--- src/rtl/cordic_iter_ctrl_if.sv ---
// Handshake bundle for the iterative CORDIC rotator: request side (vector + angle)
// and result side (rotated vector + residual angle).
interface cordic_iter_ctrl_if #(parameter int WIDTH = 16);
  logic                    in_valid;
  logic                    in_ready;
  logic signed [WIDTH-1:0] x_in;
  logic signed [WIDTH-1:0] y_in;
  logic signed [WIDTH-1:0] target_angle;
  logic                    out_valid;
  logic                    out_ready;
  logic signed [WIDTH-1:0] x_out;
  logic signed [WIDTH-1:0] y_out;
  logic signed [WIDTH-1:0] angle_out;
  logic [3:0]              iter_idx;

  modport master (
    output in_valid, x_in, y_in, target_angle, out_ready,
    input  in_ready, out_valid, x_out, y_out, angle_out, iter_idx
  );
  modport slave (
    input  in_valid, x_in, y_in, target_angle, out_ready,
    output in_ready, out_valid, x_out, y_out, angle_out, iter_idx
  );
endinterface

--- src/rtl/cordic_iter_ctrl.sv ---
// Iterative rotation-mode CORDIC: one micro-rotation per clock, ITER rotations per
// operation, result held in DONE until the consumer takes it.
module cordic_iter_ctrl #(
  parameter int WIDTH = 16,
  parameter int ITER  = 16
) (
  input logic               clk,
  input logic               rst_n,
  cordic_iter_ctrl_if.slave bus
);
  typedef enum logic [1:0] {IDLE, RUN, DONE} state_t;

  localparam logic [3:0] LAST = 4'(ITER - 1);

  state_t                  state;
  logic [3:0]              i;
  logic signed [WIDTH-1:0] xw, yw, zw;
  logic signed [WIDTH-1:0] x_nx, y_nx, z_nx;
  logic signed [WIDTH-1:0] y_sh, x_sh, atan_i;
  logic signed [WIDTH-1:0] x_out_r, y_out_r, z_out_r;
  logic                    in_ready_r, out_valid_r;

  // atan(2^-k) in Q2.13, round-to-nearest
  function automatic logic signed [WIDTH-1:0] atan_lut(input logic [3:0] k);
    case (k)
      4'd0:    atan_lut = WIDTH'(6434);
      4'd1:    atan_lut = WIDTH'(3798);
      4'd2:    atan_lut = WIDTH'(2007);
      4'd3:    atan_lut = WIDTH'(1019);
      4'd4:    atan_lut = WIDTH'(511);
      4'd5:    atan_lut = WIDTH'(256);
      4'd6:    atan_lut = WIDTH'(128);
      4'd7:    atan_lut = WIDTH'(64);
      4'd8:    atan_lut = WIDTH'(32);
      4'd9:    atan_lut = WIDTH'(16);
      4'd10:   atan_lut = WIDTH'(8);
      4'd11:   atan_lut = WIDTH'(4);
      4'd12:   atan_lut = WIDTH'(2);
      4'd13:   atan_lut = WIDTH'(1);
      default: atan_lut = '0;
    endcase
  endfunction

  always_comb begin
    y_sh   = yw >>> i;
    x_sh   = xw >>> i;
    atan_i = atan_lut(i);
    // rotate toward zero residual: positive z rotates counter-clockwise
    if (!zw[WIDTH-1]) begin
      x_nx = xw - y_sh;
      y_nx = yw + x_sh;
      z_nx = zw - atan_i;
    end else begin
      x_nx = xw + y_sh;
      y_nx = yw - x_sh;
      z_nx = zw + atan_i;
    end
  end

  always_ff @(posedge clk) begin
    if (!rst_n) begin
      state       <= IDLE;
      i           <= '0;
      xw          <= '0;
      yw          <= '0;
      zw          <= '0;
      x_out_r     <= '0;
      y_out_r     <= '0;
      z_out_r     <= '0;
      in_ready_r  <= 1'b1;
      out_valid_r <= 1'b0;
    end else begin
      case (state)
        IDLE: if (bus.in_valid) begin
          xw         <= bus.x_in;
          yw         <= bus.y_in;
          zw         <= bus.target_angle;
          i          <= '0;
          in_ready_r <= 1'b0;
          state      <= RUN;
        end
        RUN: begin
          xw <= x_nx;
          yw <= y_nx;
          zw <= z_nx;
          if (i == LAST) begin
            x_out_r     <= x_nx;
            y_out_r     <= y_nx;
            z_out_r     <= z_nx;
            i           <= '0;
            out_valid_r <= 1'b1;
            state       <= DONE;
          end else begin
            i <= i + 4'd1;
          end
        end
        DONE: if (bus.out_ready) begin
          out_valid_r <= 1'b0;
          in_ready_r  <= 1'b1;
          state       <= IDLE;
        end
        default: state <= IDLE;
      endcase
    end
  end

  assign bus.in_ready  = in_ready_r;
  assign bus.out_valid = out_valid_r;
  assign bus.x_out     = x_out_r;
  assign bus.y_out     = y_out_r;
  assign bus.angle_out = z_out_r;
  assign bus.iter_idx  = i;
endmodule

--- src/flat_wrapper.sv ---
// flat-port wrapper written by rule: the top's interface ports become plain ports
module cordic_iter_ctrl_flat 
#(
  parameter int WIDTH = 16,
  parameter int ITER  = 16
)
  (clk, rst_n, bus_in_valid, bus_x_in, bus_y_in, bus_target_angle, bus_out_ready, bus_in_ready, bus_out_valid, bus_x_out, bus_y_out, bus_angle_out, bus_iter_idx);
  cordic_iter_ctrl_if #(.WIDTH(WIDTH)) bus_i ();
  input logic clk;
  input logic rst_n;
  input wire logic [$bits(bus_i.in_valid)-1:0] bus_in_valid;
  input wire logic [$bits(bus_i.x_in)-1:0] bus_x_in;
  input wire logic [$bits(bus_i.y_in)-1:0] bus_y_in;
  input wire logic [$bits(bus_i.target_angle)-1:0] bus_target_angle;
  input wire logic [$bits(bus_i.out_ready)-1:0] bus_out_ready;
  output wire logic [$bits(bus_i.in_ready)-1:0] bus_in_ready;
  output wire logic [$bits(bus_i.out_valid)-1:0] bus_out_valid;
  output wire logic [$bits(bus_i.x_out)-1:0] bus_x_out;
  output wire logic [$bits(bus_i.y_out)-1:0] bus_y_out;
  output wire logic [$bits(bus_i.angle_out)-1:0] bus_angle_out;
  output wire logic [$bits(bus_i.iter_idx)-1:0] bus_iter_idx;
  assign bus_i.in_valid = bus_in_valid;
  assign bus_i.x_in = bus_x_in;
  assign bus_i.y_in = bus_y_in;
  assign bus_i.target_angle = bus_target_angle;
  assign bus_i.out_ready = bus_out_ready;
  assign bus_in_ready = bus_i.in_ready;
  assign bus_out_valid = bus_i.out_valid;
  assign bus_x_out = bus_i.x_out;
  assign bus_y_out = bus_i.y_out;
  assign bus_angle_out = bus_i.angle_out;
  assign bus_iter_idx = bus_i.iter_idx;
  cordic_iter_ctrl #(.WIDTH(WIDTH), .ITER(ITER)) u_core (.clk(clk), .rst_n(rst_n), .bus(bus_i));
endmodule
--- config.mk ---
export PLATFORM = asap7
export DESIGN_NAME = cordic_iter_ctrl_flat
export DESIGN_NICKNAME = d
export VERILOG_FILES = /design/src/rtl/cordic_iter_ctrl_if.sv /design/src/rtl/cordic_iter_ctrl.sv /design/src/flat_wrapper.sv
export SDC_FILE = /design/constraint.sdc
export NUM_CORES = 1
export LEC_CHECK = 0
export BUFFER_PORTS_ARGS = -buffer_cell BUFx2_ASAP7_75t_R
export CORE_ASPECT_RATIO = 1.4
export CORE_MARGIN = 2
export CORE_UTILIZATION = 60
export CORNER = TC
export CTS_CLUSTER_DIAMETER = 40
export DETAILED_ROUTE_END_ITERATION = 10
export GPL_TIMING_DRIVEN = 1
export PLACE_DENSITY = 0.91
export SLEW_MARGIN = 25
export SYNTH_ARGS = -nofsm -noshare
export SYNTH_HDL_FRONTEND = slang
export SYNTH_SLANG_ARGS = --single-unit
--- constraint.sdc ---
# times in ps, capacitances in fF
create_clock -name clk -period 770 [get_ports clk]
set_clock_uncertainty 5 [all_clocks]
set_input_delay 154 -clock clk [delete_from_list [all_inputs] [get_ports clk]]
set_output_delay 154 -clock clk [all_outputs]
set_load 1 [all_outputs]
==> results of run 1 <==
==> worst min-delay path by stage <==
stage                         to  slack [ps]  cells after the start          from
floorplan           u_core.yw[1]          54                      1  u_core.yw[1]
global placement    u_core.zw[1]          58                      1  u_core.zw[1]
detailed placement  u_core.zw[1]          58                      1  u_core.zw[1]
CTS                 u_core.zw[1]          59                      1  u_core.zw[1]
global route        u_core.zw[1]          62                      1  u_core.zw[1]
finish              u_core.zw[1]          59                      1  u_core.zw[1]
==> worst reg2reg max path, stage delays in order, from the launching register on <==
cell and delay (ps):
DFFHQNx2 84, BUFx6f 45, NAND2x1 97, OAI21x1 29, AO22x1 42, OR3x1 39
AO21x1 34, INVx1 21, FAx1 43, AND3x1 29, OR4x1 37, AO32x1 35
AO211x2 29, AO21x1 23, NAND2x1 28, XNOR2x2 44, OA22x2 27, OA211x2 31
==> registers in the layout (all words and copies together) (netlist names) <==
register / flops
u_core.atan_i: 13
u_core.bus.angle_out: 16
u_core.bus.in_ready: 1
u_core.bus.iter_idx: 4
u_core.bus.out_valid: 1
u_core.bus.x_out: 16
u_core.bus.y_out: 16
u_core.state: 2
u_core.xw: 16
u_core.yw: 16
u_core.zw: 16
==> cell usage after synthesis (13+ instances only) <==
library cell and count:
OA22x2 29, OA211x2 128, OR2x2 43, XOR2x2 17
AOI21x1 21, AND4x1 16, XNOR2x2 102, NAND2x1 136
DFFHQNx1 117, OA31x2 17, INVx1 141, AND3x1 44
BUFx2 93, AO32x1 17, AO221x1 18, OR3x1 47
AO211x2 15, NOR2x1 42, AOI211x1 13, OA21x2 99
MAJx2 21, AO21x1 73, AND2x2 64, OAI21x1 23
OR4x1 20
==> metal layers <==
layer	up-vias	track usage [%]	wire, um
M3	1267	26.34	2381
M2	7679	22.53	1287
M4	209	2.958	556
M1	5274	-	-
M5	6	3.639	210
M6	2	0.01359	7
M7	-	0.1501	5
==> per-stage QoR <==
stage                     cell area, um2  power [W]  setup slack, ps  hold slack, ps  std cells
after floorplan                    175.9  0.0007986            152.8           53.92       1456
final                              186.9   0.001095            40.57           58.86       1650
after detailed placement           181.0  0.0008561            87.58           58.47       1618
after CTS                          186.9   0.001085            85.83           59.49       1650
after global routing               186.9   0.001120            43.26           61.69       1650
after global placement             181.0  0.0008480            96.67           57.88       1618
==> layout by cell type (no fill, tap or decap), drive strengths merged, types with 29 or more instances in the layout <==
master  netlist  final
OR2          44     44
OA21         99     99
OR3          47     47
BUF         108    151
INV         143    146
AND3         46     46
AND2         64     64
NOR2         42     42
OA211       128    128
DFFHQN      117    117
XNOR2       105    105
OA22         29     29
NAND2       136    136
AO21         73     73
==> layout make-up <==
cell class                      instances  area share (%)
Clock buffer                           29           3.034
Clock inverter                          3          0.1326
Inverter                              143           3.370
Multi-Input combinational cell       1088           67.87
Sequential cell                       117           18.27
Tap cell                              148           2.309
Timing Repair Buffer                  122           5.016
==> logic make-up after synthesis <==
family	Yosys count	synth area share, %
adders and majority gates	25	2.031
xor gates and xnor gates	122	11.15
DFF	117	19.40
buffers and inverters	251	8.480
and+or+nand+nor	441	23.11
AOI/OAI and AO/OA	500	35.83
==> power groups by stage <==
stage               clock, W  sequential, W  combinational, W
floorplan                  0       0.000221          0.000577
global placement           0       0.000238          0.000610
detailed placement         0       0.000239          0.000618
CTS                 0.000231       0.000234          0.000620
global route        0.000238       0.000235          0.000647
finish              0.000232       0.000234          0.000629
==> results.toml, run 1 <==
[place]
hpwl_um = 3393
port_buffers = 105
gp_congestion = 0.6551

[cells_and_area]
diodes = 0
drive_above_1_share_pct = 47.67
final_util_pct = 64.89
regArea_um2 = 34.15
multi_input_area_um2 = 126.9
fin_nets = 1545
syn_to_final_growth_pct = 6.267
nFillCells = 1305

[setup_path]
worstSetupPathType = "reg2reg"
r2r-end = "u_core.xw[10]"
r2r_slack_ps = 41
critPathBufInv = 2
worstPathArrival_ps = 803
crit_cells = 17
cpPeakStageDelay_ps = 84
cp_max_fo = 76
start_kind = "flop"
cp_slowest_cell = "DFFHQNx2"
worst_setup_path_end_kind = "flop"
cp-startpoint = "u_core.bus.iter_idx[1]"
path_cells = "BUFx6f > NAND2x1 > OAI21x1 > AO22x1 > OR3x1 > AO21x1 > INVx1 > FAx1 > AND3x1 > OR4x1 > AO32x1 > AO211x2 > AO21x1 > NAND2x1 > XNOR2x2 > OA22x2 > OA211x2"
r2r_start = "u_core.bus.iter_idx[1]"
reg2regPathDepth = 17
crit_required_ps = 843
critPathTopFamily = "compound AO/OA/AOI/OAI gates"
setup.worst_path.end = "u_core.xw[10]"

[global_route]
grt.total_usage_pct = 11.57
grt_pass1_vias = 12800
grt_overflow_total = 0
grt_max_degree = 77
grt_pass1_wl_um = 6696

[synthesis]
synth_fp_nets = 1512
yosysSeqAreaShare_pct = 19.40
syn-mean-instance-area_um2 = 0.1208
ys_async_sr_fraction_pct = 0
synth_top_area_share_pct = 19.40
synth_area_leader_cell = "DFFHQNx1"
synthDistinctLibCells = 51
synthFlopType = "DFFHQNx1"
syn_area_um2 = 175.9
yosys-top-cells-area = "DFFHQNx1 19%, XNOR2x2 9.3%, OA211x2 8.5%"
ys_seq_elements = 117
yosys_warnings = 1
netlist_instances = 1456

[cts]
clkSlewWorstSetupHoldPaths_ps = 15
cts_setup_buffers = 0
clk_latency_ps = 88
cts_max_level = 4
cts-root-buf = "BUFx4"
clockBufferDepth = 2
holdBufCountCts = 0
numClockSinks = 117
cts_buffers = 17
cts.repair.resized = 0
cts_tree = "done"

[floorplan]
initial_core_util_pct = 61.06
die_w_um = 18.47
fp.dieH_um = 24.26
rows = 74
core_um2 = 288.1
ioPinCount = 106
die_area_um2 = 448.0

[drt]
dr.first_iter.drc_count = 388
routedWlPerCell_um = 2.696
vias = 14440
ant_nets = 0
drt-pass1-iter-count = 4
viasPerCell = 8.750
route.final.wire_length_um = 4449
drc_errors = 0

[run]
drv_cap = 0

[worst_hold_path]
hold_path_class = "reg2reg"

[pwr]
combPwrFrac_pct = 57.5
power_per_cell_area_nw_per_um2 = 5858
p_clk_share_pct = 21.2
switchingPower_w = 0.0004105
p_int_w = 0.0006844
ir_drop_uv = 2406
leakagePower_nw = 163.5
seqPwrFrac_pct = 21.4
swShare_pct = 37.48

[timing]
final-setup-viol-count = 0
fmax_mhz = 1371
period_share_pct = 94.73
rsz0062_at_grt = "false"
tightest_slew_ps = 218.2
fin_crit_ps = 729.4
slew_violations = 0
tns_ps = 0
max_slew_margin_pct = 31.81
hold_viol_final = 0

[run_status]
outcome = "completed"
No activity file was read; power rests on OpenSTA's default activity.
==> run 2: changes to the inputs <==
==> constraint.sdc (replaced) <==
# times in ps, capacitances in fF
create_clock -name clk -period 880 [get_ports clk]
set_clock_uncertainty 5 [all_clocks]
set_input_delay 176 -clock clk [delete_from_list [all_inputs] [get_ports clk]]
set_output_delay 176 -clock clk [all_outputs]
set_load 1 [all_outputs]
==> results.toml, run 2 (synthesis gave the netlist of run 1 again) <==
[floorplan]
rows = 74
fp.dieH_um = 24.26
die_w_um = 18.47
initial_core_util_pct = 61.06
die_area_um2 = 448.0
core_um2 = 288.1
ioPinCount = 106

[cells_and_area]
drive_above_1_share_pct = 47.49
nFillCells = 1354
fin_nets = 1540
diodes = 0
final_util_pct = 64.89
syn_to_final_growth_pct = 6.267
multi_input_area_um2 = 126.9
final_cell_mix = "141 x INVx1, 136 x NAND2x1, 128 x OA211x2"
stdcell_count = 1645
regArea_um2 = 34.15
final_common_cell = "INVx1"

[drt]
drc_errors = 0
dr.first_iter.drc_count = 366
viasPerCell = 8.655
vias = 14240
ant_nets = 0
wl_m3_um = 2417
drt-m2-wl_um = 1286
drt-pass1-iter-count = 4
route.final.wire_length_um = 4480
routedWlPerCell_um = 2.723
wl_m4_um = 554

[timing]
period_share_pct = 83.24
max_slew_margin_pct = 33.27
slew_violations = 0
hold_viol_final = 0
tightest_slew_ps = 213.5
fin_worst_hold_slack_ps = 57.89
rsz0062_at_grt = "false"
final-setup-viol-count = 0
tns_ps = 0
fin_crit_ps = 732.5
fmax_mhz = 1365

[setup_path]
cp_common_cell = "OA21x2"
worstSetupPathType = "reg2reg"
worst_setup_path_end_kind = "flop"
cpPeakStageDelay_ps = 117
cp_slowest_cell = "DFFHQNx2"
cp_max_fo = 53
crit_required_ps = 947
path_cells = "BUFx6f > AND3x1 > OA211x2 > AO221x1 > OR3x1 > OR3x1 > OA31x2 > XOR2x2 > XNOR2x2 > OR4x1 > OA211x2 > OA21x2 > OA21x2 > XOR2x2 > OA21x2"
worstPathArrival_ps = 799
start_kind = "flop"
r2r_start = "u_core.bus.iter_idx[1]"
cp-startpoint = "u_core.bus.iter_idx[1]"

[cts]
cts-root-buf = "BUFx4"
clkSlewWorstSetupHoldPaths_ps = 16
cts_setup_buffers = 0
clockBufferDepth = 2
numClockSinks = 117
cts.repair.resized = 0
clk_latency_ps = 89
cts_max_level = 4
cts_buffers = 17
holdBufCountCts = 0
cts_tree = "done"

[run_status]
outcome = "completed"

[pwr]
ir_drop_uv = 1624
power_per_cell_area_nw_per_um2 = 5201
leakagePower_nw = 163.2

[global_route]
gr-usage-m3_pct = 26.59
grt.total_usage_pct = 11.58
grt_overflow_total = 0
grt_use_m2_pct = 22.03
grt_pass1_wl_um = 6730
m4_usage_pct = 3.114
grt_max_degree = 62
grt_pass1_vias = 12910
busiest_layer = "M3"

[worst_hold_path]
hold_path_class = "reg2reg"
hold_path_startpoint = "u_core.zw[1]"

[place]
gp_congestion = 0.6808
dp_cells = 1613
hpwl_um = 3350
port_buffers = 105

[run]
drv_cap = 0
[run 2: cell type report]
cell class	count	area share, %
clock inverters	5	0.2340
clock buffers	27	3.229
repair buffers	117	4.719
flip-flops and latches	117	18.27
inverters	143	3.370
multi-input cells	1088	67.87
well taps	148	2.309
[run 2: final timing paths]
kind	cells after the start	endpoint	slack, ps
max	15	u_core.yw[14]	147
min	1	u_core.zw[1]	58
max reg2reg	15	u_core.yw[14]	147
min reg2reg	1	u_core.zw[1]	58
[run 2: critical path: cells and delay by family, from the launching register on]
kind,cells,cell delay (ps)
AO/OA/AOI/OAI,7,206
flip-flops,1,117
buffers and inverters,1,57
AND/OR/NAND/NOR,4,192
XOR/XNOR,3,118
[run 2: report_power, final]
part	switching (W)	total [W]	internal, W
Combinational	0.000259	0.000547	0.000288
Sequential	0.0000279	0.000205	0.000177
Clock	0.0000733	0.000220	0.000147
[run 2: layer usage]
layer,vias to the layer above,part of all wire (%)
M4,208,12
M7,-,0.067
M3,1256,54
M2,7503,29
M6,3,0.022
M5,5,4.8
M1,5263,-
[run 2: through the flow]
step	setup WS [ps]	total power, W	area (um2)
floorplan	262.8	0.0006988	175.9
global placement	172.6	0.0007405	180.4
detailed placement	166.8	0.0007465	180.4
CTS	161.2	0.0009649	186.9
global route	136.8	0.0009943	186.9
finish	147.5	0.0009722	186.9
==> run 3: changes to the inputs <==
--- a/config.mk
+++ b/config.mk
@@ -5,6 +5,7 @@
 export SDC_FILE = /design/constraint.sdc
 export NUM_CORES = 1
 export LEC_CHECK = 0
+export ABC_AREA = 1
 export BUFFER_PORTS_ARGS = -buffer_cell BUFx2_ASAP7_75t_R
 export CORE_ASPECT_RATIO = 1.4
 export CORE_MARGIN = 2
==> constraint.sdc (replaced) <==
# times in ps, capacitances in fF
create_clock -name clk -period 700 [get_ports clk]
set_clock_uncertainty 5 [all_clocks]
set_input_delay 140 -clock clk [delete_from_list [all_inputs] [get_ports clk]]
set_output_delay 140 -clock clk [all_outputs]
set_load 1 [all_outputs]
==> results.toml, run 3 <==
[cells_and_area]
regArea_um2 = 34.22
multi_input_area_um2 = 151.8
final_cell_mix = "283 x AOI21x1, 246 x OAI21x1, 228 x INVx1"
nFillCells = 1482
diodes = 0
final_common_cell = "AOI21x1"
syn_to_final_growth_pct = 6.080
fin_nets = 1973
final_cell_area_um2 = 219.3
stdcell_count = 2090
drive_above_1_share_pct = 23.11
final_util_pct = 65.05

[drt]
ant_nets = 0
drt-pass1-iter-count = 4
dr.first_iter.drc_count = 342
viasPerCell = 7.872
drc_errors = 0
vias = 16450
routedWlPerCell_um = 2.468
route.final.wire_length_um = 5159

[cts]
cts.repair.resized = 0
cts_tree = "done"
cts_max_level = 4
cts_setup_buffers = 0
numClockSinks = 117
clkSlewWorstSetupHoldPaths_ps = 12
cts-root-buf = "BUFx8"
clockBufferDepth = 2
holdBufCountCts = 0
cts_buffers = 17
clk_latency_ps = 82

[floorplan]
die_w_um = 19.69
core_um2 = 337.1
initial_core_util_pct = 61.32
die_area_um2 = 511.0
ioPinCount = 106
rows = 80
fp.dieH_um = 25.96

[synthesis]
yosys-top-cells-area = "DFFHQNx1 17%, AOI21x1 16%, OAI21x1 14%"
synth_commonest_cells = "283 x AOI21x1, 246 x OAI21x1, 232 x INVx1"
syn_area_um2 = 206.7
syn-mean-instance-area_um2 = 0.1101
synth_top_area_share_pct = 16.51
ys_seq_elements = 117
synthFlopType = "DFFHQNx1"
synth_most_common_cell = "AOI21x1"
netlist_instances = 1877
synth_area_leader_cell = "DFFHQNx1"
synthDistinctLibCells = 41
synth_fp_nets = 1933
ys_async_sr_fraction_pct = 0
yosysSeqAreaShare_pct = 16.51
yosys_warnings = 1

[global_route]
grt_pass1_wl_um = 7928
grt_max_degree = 72
grt_pass1_vias = 15350
grt.total_usage_pct = 11.96
grt_overflow_total = 0

[setup_path]
worst_setup_path_end_kind = "flop"
cp-startpoint = "u_core.bus.iter_idx[0]"
start_kind = "flop"
worstSetupPathType = "reg2reg"
cp_max_fo = 65
worstPathArrival_ps = 729
r2r_start = "u_core.bus.iter_idx[0]"
crit_required_ps = 756

[timing]
period_share_pct = 96.18
final-setup-viol-count = 0
tns_ps = 0
hold_viol_final = 0
fin_crit_ps = 673.3
rsz0062_at_grt = "false"
tightest_slew_ps = 201.6
fmax_mhz = 1485
timing.final.ws_setup_ps = 26.74
slew_violations = 0
max_slew_margin_pct = 37.00

[place]
port_buffers = 105
dp_cells = 2058
hpwl_um = 4065
pre_cts_ws_ps = 58.40
placed_area_um2 = 211.6
gp_congestion = 0.6248

[pwr]
power_per_cell_area_nw_per_um2 = 5733
ir_drop_uv = 3855
leakagePower_nw = 191.5

[run]
drv_cap = 0

[run_status]
outcome = "completed"

[worst_hold_path]
hold_path_class = "reg2reg"
hold_path_startpoint = "u_core.bus.y_out[4]"
-- run 3: changes by cell type after synthesis, sizes merged, moves of 21 or more --
cell,previous run,this run
NOR2,42,220
AO21,73,152
OR3,47,7
XNOR2,105,14
OA211,128,5
XOR2,17,63
OR4,21,0
NAND2,136,200
OA22,29,0
INV,143,241
OAI21,23,246
AND3,46,22
OR2,44,7
AOI21,21,283
-- run 3: worst paths after layout --
path	cells after the start	to	slack, ps
max	22	u_core.xw[15]	27
min reg2reg	2	u_core.bus.y_out[4]	62
max reg2reg	22	u_core.xw[15]	27
min	2	u_core.bus.y_out[4]	62
-- run 3: area by class of cell --
cell class / instances / share of cell area [%]
inverters: 241 / 4.927
multi-input cells: 1411 / 69.23
clock inverters: 11 / 0.6782
clock buffers: 21 / 2.799
repair buffers: 129 / 4.635
flip-flops and latches: 117 / 15.61
well taps: 160 / 2.128
-- run 3: layer usage --
layer  part of all wire, %  GRT usage (%)  wire [um]
M3                      56          28.15       2871
M6                       0              0          0
M4                      11          2.014        556
M5                     5.0          4.372        257
M7                       0              0          0
M2                      29          22.69       1473
-- run 3: critical path: stages (launching register included) --
cell and delay, ps:
DFFHQNx3 75, BUFx10 42, NOR2x1 45, INVx1 23, AOI21x1 23, OAI21x1 15
AOI21x1 20, NOR2x1 36, NAND2x1 33, NOR2x1 17, NAND2x1 17, OAI21x1 22
XOR2x2 49, NAND2x1 17, NAND2x1 27, NOR2x1 24, NAND2x2 19, INVx1 17
NAND2x1 18, AOI21x1 17, OAI21x1 17, NAND2x1 12, AOI21x1 12
-- run 3: kinds of logic (layout without fill, tap and decap cells) --
| group | Yosys count | count (layout) | share of synthesized area (%) |
|---|---|---|---|
| AO/OA/AOI/OAI | 782 | 782 | 41.56 |
| XOR/XNOR | 77 | 77 | 6.003 |
| adder cells (fa/ha/maj) | 7 | 7 | 0.5855 |
| buffers and inverters | 349 | 402 | 10.09 |
| flip-flops | 117 | 117 | 16.51 |
| AND/OR/NAND/NOR | 545 | 545 | 25.26 |
-- run 3: stage by stage --
stage | power (W) | hold slack (ps)
floorplan | 0.0008760 | 59.43
global placement | 0.0009329 | 61.02
detailed placement | 0.0009455 | 61.31
CTS | 0.001249 | 61.73
global route | 0.001290 | 62.86
finish | 0.001257 | 61.90
-- run 3: power breakdown --
group / internal [W] / switching (W)
clock: 0.000194 / 0.000111
sequential: 0.000219 / 0.0000260
combinational: 0.000270 / 0.000437
total: 0.000683 / 0.000574
